File: src/rtl/bin_div_sub_shift.sv
// Sequential restoring divider: 2W-bit dividend / W-bit divisor, one
// subtract-shift step per clock, start/rdy handshake shared with the multiplier.
module bin_div_sub_shift #(
    parameter int DP_WIDTH = 8,
    parameter int BC_SIZE  = $clog2(DP_WIDTH) + 1
) (
    input  logic                    clk,
    input  logic                    rst,
    input  logic                    start,
    input  logic [2*DP_WIDTH-1:0]   dividend,
    input  logic [DP_WIDTH-1:0]     divisor,
    output logic [DP_WIDTH-1:0]     quotient,
    output logic [DP_WIDTH-1:0]     remainder,
    output logic                    rdy,
    output logic                    div_zero,
    output logic                    ovf
);

    localparam int W = DP_WIDTH;

    typedef enum logic [1:0] {
        S_idle      = 2'd0,
        S_check     = 2'd1,
        S_sub_shift = 2'd2
    } state_t;

    state_t          state_q, state_d;
    logic [W-1:0]    a_q, a_d;
    logic [W-1:0]    q_q, q_d;
    logic [W-1:0]    b_q, b_d;
    logic [BC_SIZE-1:0] p_q, p_d;
    logic            div_zero_q, div_zero_d;
    logic            ovf_q, ovf_d;

    // E only ever holds the bit shifted out of A within a step; any step that
    // shifts out a 1 also subtracts and clears it, so it never needs to be stored.
    logic            e_sh;
    logic [W-1:0]    a_sh;
    logic [W:0]      rem_ext;
    logic            sub_ok;

    // Shifted partial remainder and W+1-bit trial compare against the divisor
    always_comb begin
        e_sh    = a_q[W-1];
        a_sh    = {a_q[W-2:0], q_q[W-1]};
        rem_ext = {e_sh, a_sh};
        sub_ok  = (rem_ext >= {1'b0, b_q});
    end

    // Controller next-state and datapath next values
    always_comb begin
        state_d    = state_q;
        a_d        = a_q;
        q_d        = q_q;
        b_d        = b_q;
        p_d        = p_q;
        div_zero_d = div_zero_q;
        ovf_d      = ovf_q;
        case (state_q)
            S_idle: begin
                if (start) begin
                    a_d        = dividend[2*W-1:W];
                    q_d        = dividend[W-1:0];
                    b_d        = divisor;
                    p_d        = BC_SIZE'(W);
                    div_zero_d = 1'b0;
                    ovf_d      = 1'b0;
                    state_d    = S_check;
                end
            end
            S_check: begin
                if (b_q == '0) begin
                    div_zero_d = 1'b1;
                    state_d    = S_idle;
                end else if (a_q >= b_q) begin
                    ovf_d   = 1'b1;
                    state_d = S_idle;
                end else begin
                    state_d = S_sub_shift;
                end
            end
            S_sub_shift: begin
                a_d = sub_ok ? W'(rem_ext - {1'b0, b_q}) : a_sh;
                q_d = {q_q[W-2:0], sub_ok};
                p_d = p_q - BC_SIZE'(1);
                if (p_q == BC_SIZE'(1)) begin
                    state_d = S_idle;
                end
            end
            default: state_d = S_idle;
        endcase
    end

    // State and datapath registers, cleared asynchronously on reset
    always_ff @(posedge clk or posedge rst) begin
        if (rst) begin
            state_q    <= S_idle;
            a_q        <= '0;
            q_q        <= '0;
            b_q        <= '0;
            p_q        <= BC_SIZE'(W);
            div_zero_q <= 1'b0;
            ovf_q      <= 1'b0;
        end else begin
            state_q    <= state_d;
            a_q        <= a_d;
            q_q        <= q_d;
            b_q        <= b_d;
            p_q        <= p_d;
            div_zero_q <= div_zero_d;
            ovf_q      <= ovf_d;
        end
    end

    assign quotient  = q_q;
    assign remainder = a_q;
    assign rdy       = (state_q == S_idle);
    assign div_zero  = div_zero_q;
    assign ovf       = ovf_q;

endmodule

File: config.mk
export PLATFORM = asap7
export DESIGN_NAME = bin_div_sub_shift
export DESIGN_NICKNAME = d
export VERILOG_FILES = /design/src/rtl/bin_div_sub_shift.sv
export SDC_FILE = /design/constraint.sdc
export NUM_CORES = 1
export LEC_CHECK = 0
export ABC_CLOCK_PERIOD_IN_PS = 402
export BUFFER_PORTS_ARGS = -buffer_cell BUFx2_ASAP7_75t_R
export CORE_UTILIZATION = 40
export CORNER = TC
export CTS_CLUSTER_DIAMETER = 30
export DETAILED_ROUTE_END_ITERATION = 7
export SLEW_MARGIN = 15
export SYNTH_ARGS = -nofsm -noshare
export SYNTH_HDL_FRONTEND = slang
export SYNTH_SLANG_ARGS = --single-unit
File: constraint.sdc
# times in ps, capacitances in fF
create_clock -name clk -period 402 [get_ports clk]
set_clock_uncertainty 20 [all_clocks]
set_input_delay 40.2 -clock clk [delete_from_list [all_inputs] [get_ports clk]]
set_output_delay 40.2 -clock clk [all_outputs]
set_load 10 [all_outputs]
# --- Word-level counts from Yosys, hierarchy flattened ---
# Index checks and enable logic that the tools add are counted.
totals:
  ff_bits: 32
  inputBits: 27
  elab_cells: 46
classes:
  n_mux: 18
  n_reduce_logical: 9
  magnitude_cmp: 2
  add_sub_neg: 2
  n_eq_ne: 8
op_table:
  columns: ["operator", "n"]
  rows:
  - ["$pmux W8 S2", 2]
  - ["$mux W8", 3]
  - ["$ne A2 B2 Y1 const B", 5]
  - ["$ge A9 B8 Y1", 1]
  - ["$ge A8 B8 Y1", 1]
  - ["$logic_not A8 Y1", 1]
  - ["$mux W2", 4]
  - ["$pmux W4 S2", 1]
  - ["$sub A8 B8 Y8", 1]
  - ["$pmux W2 S3", 1]
  - ["$reduce_and A2 Y1", 3]
  - ["$eq A4 B1 Y1 const B", 1]
  - ["$mux W1", 4]
  - ["$mux W4", 1]
  - ["$pmux W1 S2", 2]
  - ["$reduce_and A4 Y1", 1]
  - ["$reduce_bool A2 Y1", 2]
  - ["$sub A4 B1 Y4 const B", 1]
  - ["$reduce_and A3 Y1", 1]
  - ["$eq A2 B1 Y1 const B", 1]
  - ["$eq A2 B2 Y1 const B", 1]
  - ["$logic_not A2 Y1", 1]

# --- Longest topological paths before layout ---
# Gate-level depths: netlist of run 1.
logic_depth:
  word_depth: 4
  ltp_mapped: 9
  ltp_nobuf: 9

# --- Least setup slack after synthesis of run 1 ---
# Ideal clock, no wire load.
synth_path:
  kind: "flip-flop to flip-flop"
  from: "register a_q[5] (netlist: remainder[5])"
  to: "register a_q[3] (netlist: remainder[3])"
  slack_ps: 29.1
  stages_incl_launch_ff: 8
  arrival_ps: 333.9
  setup_ps: 19.0
  path_buffers: 0
  cell_sequence: "DFFASRHQNx1 > INVx1 > OA211x2 > AOI21x1 > OA211x2 > NAND2x1 > AND3x1 > OA31x2"
synth_between:
  elab_chain_len: 3
synth_rtl:
  columns: ["item", "line", "rtl"]
  rows:
  - ["start, declared", "28", "logic [W-1:0] a_q, a_d;"]
  - ["start signal, assigned", "98", "a_q <= '0;"]
  - ["start signal, assigned", "106", "a_q <= a_d;"]
  - ["$ge A9 B8 Y1", "47", "sub_ok = (rem_ext >= {1'b0, b_q});"]
  - ["$mux W8", "83", "a_d = sub_ok ? W'(rem_ext - {1'b0, b_q}) : a_sh;"]
  - ["$pmux W8 S2", "59", "case (state_q)"]
# Every way passes these cells.
# A chain may end at the register's enable or synchronous reset.

# --- Worst setup path after layout of run 1 ---
layout_path:
  from: "register b_q[0]"
  to: "register a_q[6] (netlist: remainder[6])"
layout_between:
  elab_chain_len: 3
  elab_cells_between_ends: 4
  classes_between: "add/sub (1); order compare (1); mux (2)"
layout_rtl:
  columns: ["item", "line", "rtl"]
  rows:
  - ["start, declared", "30", "logic [W-1:0] b_q, b_d;"]
  - ["start signal, assigned", "100", "b_q <= '0;"]
  - ["start signal, assigned", "108", "b_q <= b_d;"]
  - ["$sub A8 B8 Y8 or $ge A9 B8 Y1 (tied branches)", "83, 47", null]
  - ["$mux W8 (*)", "83", null]
  - ["$pmux W8 S2 (*)", "59", null]
# Mark *: on every way between the ends. The rest lies on a longest branch, timed or not.

==> flow_metrics.env, run 1 <==
export IMPL_maxCapViolations=0
export IMPL_cts_tree="built"
export IMPL_cp_required_ps=416
export IMPL_setup_worst_path_start_class="flop"
export IMPL_power_density_mw_per_mm2=22190
export IMPL_synth_cell_types=34
export IMPL_final_area_um2=40.75
export IMPL_clock_latency_ps=51
export IMPL_io_pins=46
export IMPL_numCtsBuffers=5
export IMPL_regArea_um2=12.13
export IMPL_num_vias=2606
export IMPL_cts_sinks=32
export IMPL_syn_area_per_cell_um2=0.1368
export IMPL_hold_viol=0
export IMPL_ir_drop_uv=4749
export IMPL_vias_per_cell=6.548
export IMPL_cts_clk_slew_worst_paths_ps=30
export IMPL_ctsHoldBuffers=3
export IMPL_wl_m4_um=45
export IMPL_fmax_mhz=2660
export IMPL_die_width_um=11.06
export IMPL_finalCriticalPeriod_ps=375.9
export IMPL_fp_row_count=33
export IMPL_ys_warn_count=1
export IMPL_cp_arrival_ps=390
export IMPL_cp_max_fo=5
export IMPL_finalSetupTns_ps=0
export IMPL_ys_seq_area_frac=0.3694
export IMPL_finalSetupViolCount=0
export IMPL_antenna_cells=0
export IMPL_dr_first_iter_drc_count=69
export IMPL_drive_gt1_frac=0.4036
export IMPL_die_h_um=11.06
export IMPL_cts_post_setup_buffers_inserted=0
export IMPL_tightest_slew_ps=181.4
export IMPL_first_pass_iters=3
export IMPL_final_nets=360
export IMPL_clockBufferDepth=2
export IMPL_grt_pass1_vias=2518
export IMPL_grt_total_usage=0.07637
export IMPL_ys_seq_elements=32
export IMPL_grt_max_degree=21
export IMPL_htreeDepth=2
export IMPL_power_leakage_nw=26.22
export IMPL_post_cts_resized=0
export IMPL_multi_input_area_um2=18.27
export IMPL_placed_area_um2=39.60
export IMPL_finalCritPeriodShare=0.9351
export IMPL_portBuffers=45
export IMPL_grt_setup_unrepaired="no"
export IMPL_endpoint_kind="flop"
export IMPL_drv_slew=0
export IMPL_area_growth_synth_to_final_pct=24.11
export IMPL_hold_path_class="primary input to flop"
export IMPL_antenna_left=0
export IMPL_detail_route_wirelength_m2_um=289
export IMPL_dieArea_um2=122.3
export IMPL_start_util=0.4086
export IMPL_hpwl_um=577.5
export IMPL_cts_root_buf="BUFx2"
export IMPL_place_congestion=0.5658
export IMPL_overflow=0
export IMPL_grt_pass1_wl_um=1188
export IMPL_critPathKind="flop to flop"
export IMPL_status="completed"
export IMPL_netlist_area_um2=32.83
export IMPL_maxSlewHeadroom=0.4330
export IMPL_drt_wl_total_um=741
export IMPL_routedWlPerCell_um=1.862
export IMPL_syn_inst=240
export IMPL_n_fill_cell=459
export IMPL_wl_m3_um=373
export IMPL_core_area_um2=80.35
export IMPL_drcViolationCount=0
logic make-up (layout without fill, tap and decap cells):
kind of cell | after synthesis | after routing | share of synthesized area
xor gates and xnor gates | 13 | 13 | 0.06350
adders and majority gates | 6 | 6 | 0.02620
buffers and inverters | 43 | 104 | 0.07282
and+or+nand+nor | 66 | 66 | 0.1812
other | 1 | 32 | 0.001332
AOI/OAI and AO/OA | 79 | 79 | 0.2855
DFF | 32 | 32 | 0.3694
registers in the layout, summed over array words and instances, names as in the netlist:
name	cells
b_q	8
state_q	2
quotient	8
div_zero	1
p_q	4
ovf	1
remainder	8
layout by cell type (no fill, tap or decap), drive strengths merged:
| master | count |
|---|---|
| OAI22 | 2 |
| AOI221 | 1 |
| FA | 1 |
| AO21 | 18 |
| OAI21 | 1 |
| BUF | 72 |
| NOR2 | 3 |
| INV | 32 |
| OA31 | 2 |
| AOI22 | 4 |
| XOR2 | 7 |
| AO221 | 5 |
| AND2 | 7 |
| XNOR2 | 6 |
| AND3 | 13 |
| AO22 | 3 |
| OR4 | 4 |
| OA21 | 14 |
| AO32 | 4 |
| OR3 | 2 |
| OA22 | 2 |
| OA222 | 1 |
| OR2 | 7 |
| OA211 | 11 |
| DFFASRHQN | 32 |
| MAJ | 5 |
| AOI21 | 9 |
| NAND2 | 26 |
| AND4 | 4 |
| TIEHI | 32 |
| AOI211 | 2 |
Yosys cell counts, drive strengths merged:
master / count / area share
MAJ: 5 / 0.020
OAI22: 2 / 0.0089
OR3: 2 / 0.0053
XOR2: 7 / 0.034
AOI21: 9 / 0.032
AO32: 4 / 0.014
OR2: 7 / 0.019
OR4: 4 / 0.012
XNOR2: 6 / 0.029
NOR2: 3 / 0.0080
AND2: 7 / 0.020
OA211: 11 / 0.039
AOI211: 2 / 0.011
AO21: 18 / 0.048
OA21: 14 / 0.044
NAND2: 26 / 0.069
INV: 32 / 0.043
AND3: 13 / 0.035
AOI221: 1 / 0.0062
AO22: 3 / 0.012
AND4: 4 / 0.012
DFFASRHQN: 32 / 0.37
FA: 1 / 0.0062
OA222: 1 / 0.0053
OAI21: 1 / 0.0036
OA31: 2 / 0.013
OA22: 2 / 0.0089
BUF: 11 / 0.030
TIEHI: 1 / 0.0013
AOI22: 4 / 0.018
AO221: 5 / 0.022
worst max-delay path: stages, from the launching register on:
cell	delay [ps]
DFFASRHQNx1	76
INVx1	29
AND2x2	28
FAx1	25
MAJx2	37
MAJx2	30
MAJx2	29
MAJx2	28
XOR2x2	33
AO32x1	24
worst paths after layout:
path / slack [ps] / cells after the start / start / end
worst max-delay path: 26 / 9 / b_q[0] / remainder[6]
worst min-delay path: 3 / 3 / divisor[3] / b_q[3]
worst max register to register: 26 / 9 / b_q[0] / remainder[6]
worst min register to register: 40 / 1 / quotient[1] / quotient[1]
max in group asynchronous: 258 / 3 / rst / quotient[7]
min in group asynchronous: 8 / 2 / rst / quotient[1]
where the power goes:
group	total [mW]	internal, mW	switching, mW	leakage (nW)
combinational	0.640	0.284	0.355	19.7
clock	0.0571	0.0255	0.0316	0.716
sequential	0.207	0.159	0.0482	5.76
layout make-up:
| cell class | instances | area share |
|---|---|---|
| multi-input cells | 164 | 0.4483 |
| well taps | 66 | 0.04723 |
| flip-flops and latches | 32 | 0.2977 |
| inverters | 32 | 0.03435 |
| repair buffers | 65 | 0.1224 |
| tie cells | 32 | 0.03435 |
| clock buffers | 7 | 0.01574 |
per-layer routing:
layer	share of wire	GRT usage
M2	0.39	0.1705
M7	0	0
M5	0.043	0.02560
M4	0.061	0.01774
M3	0.50	0.1580
M6	0	0
metrics by stage:
step | utilization | hold slack, ps | power [mW] | worst slack [ps] | std cells
6_report | 0.5072 | 2.608 | 0.9043 | 26.10 | 398
4_1_cts | 0.5035 | 0.09109 | 0.9058 | 25.39 | 394
3_5_place_dp | 0.4928 | 41.30 | 0.8488 | 29.72 | 384
5_1_grt | 0.5072 | 0.03207 | 0.9371 | 14.36 | 398
3_3_place_gp | 0.4928 | 41.31 | 0.8487 | 36.28 | 384
2_1_floorplan | - | 30.87 | 0.7530 | 29.08 | 271
Power figures use the tool's default switching activity.
==> run 2, diff against run 1 <==
- CELL_PAD_IN_SITES_DETAIL_PLACEMENT: unset -> 1
- CELL_PAD_IN_SITES_GLOBAL_PLACEMENT: unset -> 1
- PLACE_DENSITY_LB_ADDON: unset -> 0.1
==> run 2 against run 1 <==
Hold slack gained 0.50 ps. Non-clock buffer count grew 7. Utilization grew 0.65 points. Cell count grew 2.0%. Critical path type unchanged. Worst setup slack gained 2.1 ps.
==> flow_metrics.env, run 2 (synthesis results as in run 1) <==
export IMPL_critPathTopFamily="adder cells"
export IMPL_wl_m3_um=405
export IMPL_drv_slew=0
export IMPL_critPathKind="flop to flop"
export IMPL_dp_slack_ps=30.87
export IMPL_cts_post_setup_buffers_inserted=0
export IMPL_clockBufferDepth=2
export IMPL_cts_sinks=32
export IMPL_slowest_stage="DFFASRHQNx1"
export IMPL_start_util=0.4086
export IMPL_cp_arrival_ps=389
export IMPL_final_common_cell="BUFx2"
export IMPL_critPathLaunch="b_q[0]"
export IMPL_grt_pass1_wl_um=1252
export IMPL_htreeDepth=2
export IMPL_tightest_slew_ps=176.9
export IMPL_first_pass_iters=2
export IMPL_cts_clk_slew_worst_paths_ps=32
export IMPL_hold_viol=0
export IMPL_finalSetupTns_ps=0
export IMPL_finalCritPeriodShare=0.9299
export IMPL_io_pins=46
export IMPL_portBuffers=45
export IMPL_dieArea_um2=122.3
export IMPL_finalSetupViolCount=0
export IMPL_dr_first_iter_drc_count=57
export IMPL_fmax_mhz=2675
export IMPL_cts_root_buf="BUFx2"
export IMPL_hpwl_um=626.5
export IMPL_die_width_um=11.06
export IMPL_routedWlPerCell_um=1.938
export IMPL_final_nets=367
export IMPL_crit_path_cell_trace="INVx1, AND2x2, FAx1, MAJx2, MAJx2, MAJx2, MAJx2, XOR2x2, AO32x1"
export IMPL_grt_max_degree=20
export IMPL_drive_gt1_frac=0.4176
export IMPL_power_total_uw=910.0
export IMPL_vias_per_cell=6.534
export IMPL_numCtsBuffers=5
export IMPL_cp_required_ps=417
export IMPL_fp_row_count=33
export IMPL_endpoint_kind="flop"
export IMPL_antenna_left=0
export IMPL_layout_common_cells="64 x BUFx2, 32 x INVx1, 32 x DFFASRHQNx1, 32 x TIEHIx1, 26 x NAND2x1"
export IMPL_maxSlewHeadroom=0.4471
export IMPL_worst_slack_ps=28.16
export IMPL_antenna_cells=0
export IMPL_status="completed"
export IMPL_grt_pass1_vias=2619
export IMPL_cpPeakStageDelay_ps=76
export IMPL_n_fill_cell=585
export IMPL_ir_drop_uv=4780
export IMPL_detail_route_wirelength_m2_um=308
export IMPL_finalCriticalPeriod_ps=373.8
export IMPL_grt_total_usage=0.07987
export IMPL_crit_buf_inv=1
export IMPL_overflow=0
export IMPL_clock_latency_ps=52
export IMPL_hold_path_class="primary input to asynchronous set/reset pin"
export IMPL_worst_r2r_setup_slack_ps=28
export IMPL_num_vias=2653
export IMPL_wl_m4_um=38
export IMPL_power_density_mw_per_mm2=22050
export IMPL_die_h_um=11.06
export IMPL_power_leakage_nw=26.66
export IMPL_cp_max_fo=5
export IMPL_place_congestion=0.5777
export IMPL_cpMostUsedCell="MAJx2"
export IMPL_grt_setup_unrepaired="no"
export IMPL_core_area_um2=80.35
export IMPL_cts_tree="built"
export IMPL_area_growth_synth_to_final_pct=25.71
export IMPL_maxCapViolations=0
export IMPL_reg2reg_from="b_q[0]"
export IMPL_drcViolationCount=0
export IMPL_setup_worst_path_start_class="flop"
export IMPL_drt_wl_total_um=787
run 2: what timing repair did:
| item | 4_1_cts | 5_1_grt |
|---|---|---|
| gates resized for setup | 0 | 0 |
| setup endpoints to repair | 0 | 0 |
| hold endpoints to repair | 6 | 7 |
| hold buffers | 6 | 7 |
run 2: stage by stage:
stage | util | hold slack, ps | instance area, µm² | cells
floorplan | - | 30.87 | 34.19 | 271
global placement | 0.4932 | 41.55 | 39.63 | 385
detailed placement | 0.4932 | 42.18 | 39.63 | 385
CTS | 0.5073 | 0.06436 | 40.77 | 399
global route | 0.5137 | 0.2860 | 41.28 | 406
finish | 0.5137 | 3.109 | 41.28 | 406
run 2: worst paths after layout:
check,endpoint,depth (start not counted)
worst max-delay path,remainder[6],9
worst min-delay path,quotient[0],2
worst max register to register,remainder[6],9
worst min register to register,quotient[4],1
max in group asynchronous,remainder[1],3
min in group clk,b_q[6],3
run 2: metal layers:
metal | vias up | track usage | part of all wire
M5 | 0 | 0.02526 | 0.044
M1 | 1003 | - | -
M4 | 37 | 0.01905 | 0.048
M2 | 1510 | 0.1698 | 0.39
M7 | - | 0 | 0
M6 | 0 | 0 | 0
M3 | 103 | 0.1732 | 0.51
run 2: layout make-up:
| class | count | area [µm²] | area share |
|---|---|---|---|
| clock buffers | 7 | 0.6124 | 0.01484 |
| well taps | 66 | 1.925 | 0.04663 |
| clock inverters | 1 | 0.08748 | 0.002119 |
| flip-flops and latches | 32 | 12.13 | 0.2939 |
| inverters | 32 | 1.400 | 0.03391 |
| multi-input cells | 164 | 18.27 | 0.4426 |
| tie cells | 32 | 1.400 | 0.03391 |
| repair buffers | 72 | 5.453 | 0.1321 |
run 2: report_power, final:
part / total (mW) / switching [mW] / internal (mW)
registers: 0.208 / 0.0493 / 0.159
logic: 0.644 / 0.358 / 0.285
clock network: 0.0582 / 0.0336 / 0.0246
total: 0.910 / 0.441 / 0.469
==> run 3, diff against run 2 <==
- ABC_AREA: unset -> 1
==> run 3 against run 2 <==
Die area increased by 9.9%. Clock power is essentially flat. Sequential share of layout area shrank 2.1 points. Global-route usage is 0.39 points lower. Non-clock buffer count increased by 1. Count of clock-buffer cells in the layout increased by 1. Cell area increased by 7.8%. First-iteration DRC count shrank 54%. Sequential power increased by 7%. Area after synthesis is 12% higher. Critical path depth did not move. Via count up 1.3%. Critical path type unchanged. Largest power group unchanged. Highest routed layer unchanged.
==> flow_metrics.env, run 3 <==
export IMPL_syn_area_per_cell_um2=0.1334
export IMPL_drv_slew=0
export IMPL_finalCriticalPeriod_ps=358.8
export IMPL_synth_cell_types=40
export IMPL_clock_latency_ps=51
export IMPL_antenna_left=0
export IMPL_hold_viol=0
export IMPL_synth_adder_area_share=0.01980
export IMPL_grt_max_degree=19
export IMPL_cts_clk_slew_worst_paths_ps=33
export IMPL_ys_seq_elements=32
export IMPL_netlist_area_leader_share=0.3295
export IMPL_finalSetupTns_ps=0
export IMPL_setup_worst_path_start_class="flop"
export IMPL_drt_wl_total_um=807
export IMPL_grt_setup_unrepaired="no"
export IMPL_synth_main_ff_cell="DFFASRHQNx1"
export IMPL_synth_compound_area_share=0.2499
export IMPL_maxSlewHeadroom=0.5007
export IMPL_final_nets=398
export IMPL_power_density_mw_per_mm2=22670
export IMPL_dr_first_iter_drc_count=26
export IMPL_ir_drop_uv=5591
export IMPL_fin_util=0.4928
export IMPL_reg2reg_from="remainder[4]"
export IMPL_die_width_um=11.59
export IMPL_layout_common_cells="70 x BUFx2, 32 x AOI21x1, 32 x DFFASRHQNx1, 32 x TIEHIx1, 30 x INVx1"
export IMPL_status="completed"
export IMPL_fp_row_count=35
export IMPL_overflow=0
export IMPL_synth_area_top_cells="DFFASRHQNx1 33%, AOI21x1 10%, NOR2x1 6.4%, NAND2x1 5.7%, AO21x1 5.5%"
export IMPL_cts_tree="built"
export IMPL_routedWlPerCell_um=1.830
export IMPL_clockBufferDepth=2
export IMPL_synth_xor_area_frac=0.08752
export IMPL_syn_inst=276
export IMPL_start_util=0.4076
export IMPL_antenna_cells=0
export IMPL_netlist_area_um2=36.82
export IMPL_io_pins=46
export IMPL_die_h_um=11.59
export IMPL_hold_path_class="primary input to asynchronous set/reset pin"
export IMPL_ys_seq_area_frac=0.3295
export IMPL_async_flop_share=1.000
export IMPL_worst_r2r_setup_slack_ps=43
export IMPL_portBuffers=45
export IMPL_cp_max_fo=9
export IMPL_final_common_cell="BUFx2"
export IMPL_post_cts_resized=0
export IMPL_vias_per_cell=6.093
export IMPL_area_growth_synth_to_final_pct=20.91
export IMPL_core_area_um2=90.32
export IMPL_critPathKind="flop to flop"
export IMPL_grt_total_usage=0.07595
export IMPL_hpwl_um=632.2
export IMPL_drive_gt1_frac=0.3639
export IMPL_num_vias=2687
export IMPL_critPathLaunch="remainder[4]"
export IMPL_yosys_area_top_type="DFFASRHQNx1"
export IMPL_grt_pass1_wl_um=1311
export IMPL_maxCapViolations=0
export IMPL_numCtsBuffers=5
export IMPL_finalCritPeriodShare=0.8926
export IMPL_synth_comb_area_leader="compound AO/OA/AOI/OAI gates"
export IMPL_cp_required_ps=416
export IMPL_drcViolationCount=0
export IMPL_tightest_slew_ps=159.8
export IMPL_place_congestion=0.5429
export IMPL_endpoint_kind="flop"
export IMPL_ys_warn_count=1
export IMPL_dieArea_um2=134.4
export IMPL_fmax_mhz=2787
export IMPL_cts_root_buf="BUFx2"
export IMPL_cts_post_setup_buffers_inserted=0
export IMPL_first_pass_iters=3
export IMPL_finalSetupViolCount=0
export IMPL_grt_pass1_vias=2786
export IMPL_htreeDepth=2
export IMPL_ctsHoldBuffers=14
export IMPL_cp_arrival_ps=373
export IMPL_dp_slack_ps=45.62
export IMPL_power_leakage_nw=28.48
export IMPL_cts_sinks=32
export IMPL_synth_simple_gate_area_share=0.2091
export IMPL_worst_slack_ps=43.19
export IMPL_ys_top_cells_by_count="32 x AOI21x1, 32 x DFFASRHQNx1, 30 x INVx1"
[run 3: cell types whose count changed after synthesis, sizes merged, moves of 4 or more]
cell   before  now
OA21       14    2
AO21       18   23
AOI21       9   32
OR2         7    1
XOR2        7   11
NOR2        3   28
OAI21       1   13
AO221       5    0
NOR3        0    6
INV        32   38
BUF        11   17
AND3       13    5
OA211      11    7
[run 3: logic make-up after synthesis]
kind of cell | Yosys count
DFF | 32
and+or+nand+nor | 79
buffers and inverters | 55
AOI/OAI and AO/OA | 84
adders and majority gates | 5
xor gates and xnor gates | 20
other | 1
[run 3: worst paths after layout]
check                               endpoint  depth (start not counted)
worst min-delay path              state_q[0]                          2
worst max register to register  remainder[7]                          9
min in group clk                      b_q[3]                          3
max in group asynchronous             b_q[1]                          3
worst min register to register           ovf                          1
worst max-delay path            remainder[7]                          9
[run 3: area by class of cell]
| cell class | instances | area, µm² |
|---|---|---|
| repair buffers | 73 | 5.468 |
| flip-flops and latches | 32 | 12.13 |
| tie cells | 32 | 1.400 |
| inverters | 38 | 1.939 |
| fillers | 660 | 45.81 |
| clock buffers | 8 | 0.6853 |
| multi-input cells | 188 | 20.85 |
| well taps | 70 | 2.041 |
[run 3: metal layers]
layer	track usage	routed length (µm)	part of all wire	up-vias
M7	0	0	0	-
M5	0.02143	28	0.035	0
M4	0.01980	45	0.056	32
M1	-	-	-	1051
M2	0.1700	329	0.41	1511
M6	0	0	0	0
M3	0.1582	404	0.50	93
[run 3: worst max-delay path: stages, from the launching register on]
cell	delay (ps)
DFFASRHQNx1	90
INVx2	25
NAND2x1	20
OAI21x1	26
AOI21x1	15
OAI21x1	61
NOR2x1	38
AOI21x1	20
NAND2x1	12
AOI21x1	12
[run 3: where the power goes]
group / internal (mW) / switching (mW) / total, mW
logic: 0.289 / 0.439 / 0.727
registers: 0.157 / 0.0663 / 0.223
clock network: 0.0258 / 0.0325 / 0.0583
[run 3: stage by stage]
stage | area (µm²) | power (mW) | std cells | hold slack (ps)
2_1_floorplan | 38.17 | 0.8814 | 307 | 28.10
3_3_place_gp | 42.52 | 0.9521 | 415 | 38.41
3_5_place_dp | 42.52 | 0.9556 | 415 | 38.83
4_1_cts | 44.22 | 1.016 | 437 | 0.2808
5_1_grt | 44.51 | 1.053 | 441 | 0.02021
6_report | 44.51 | 1.009 | 441 | 0.1761
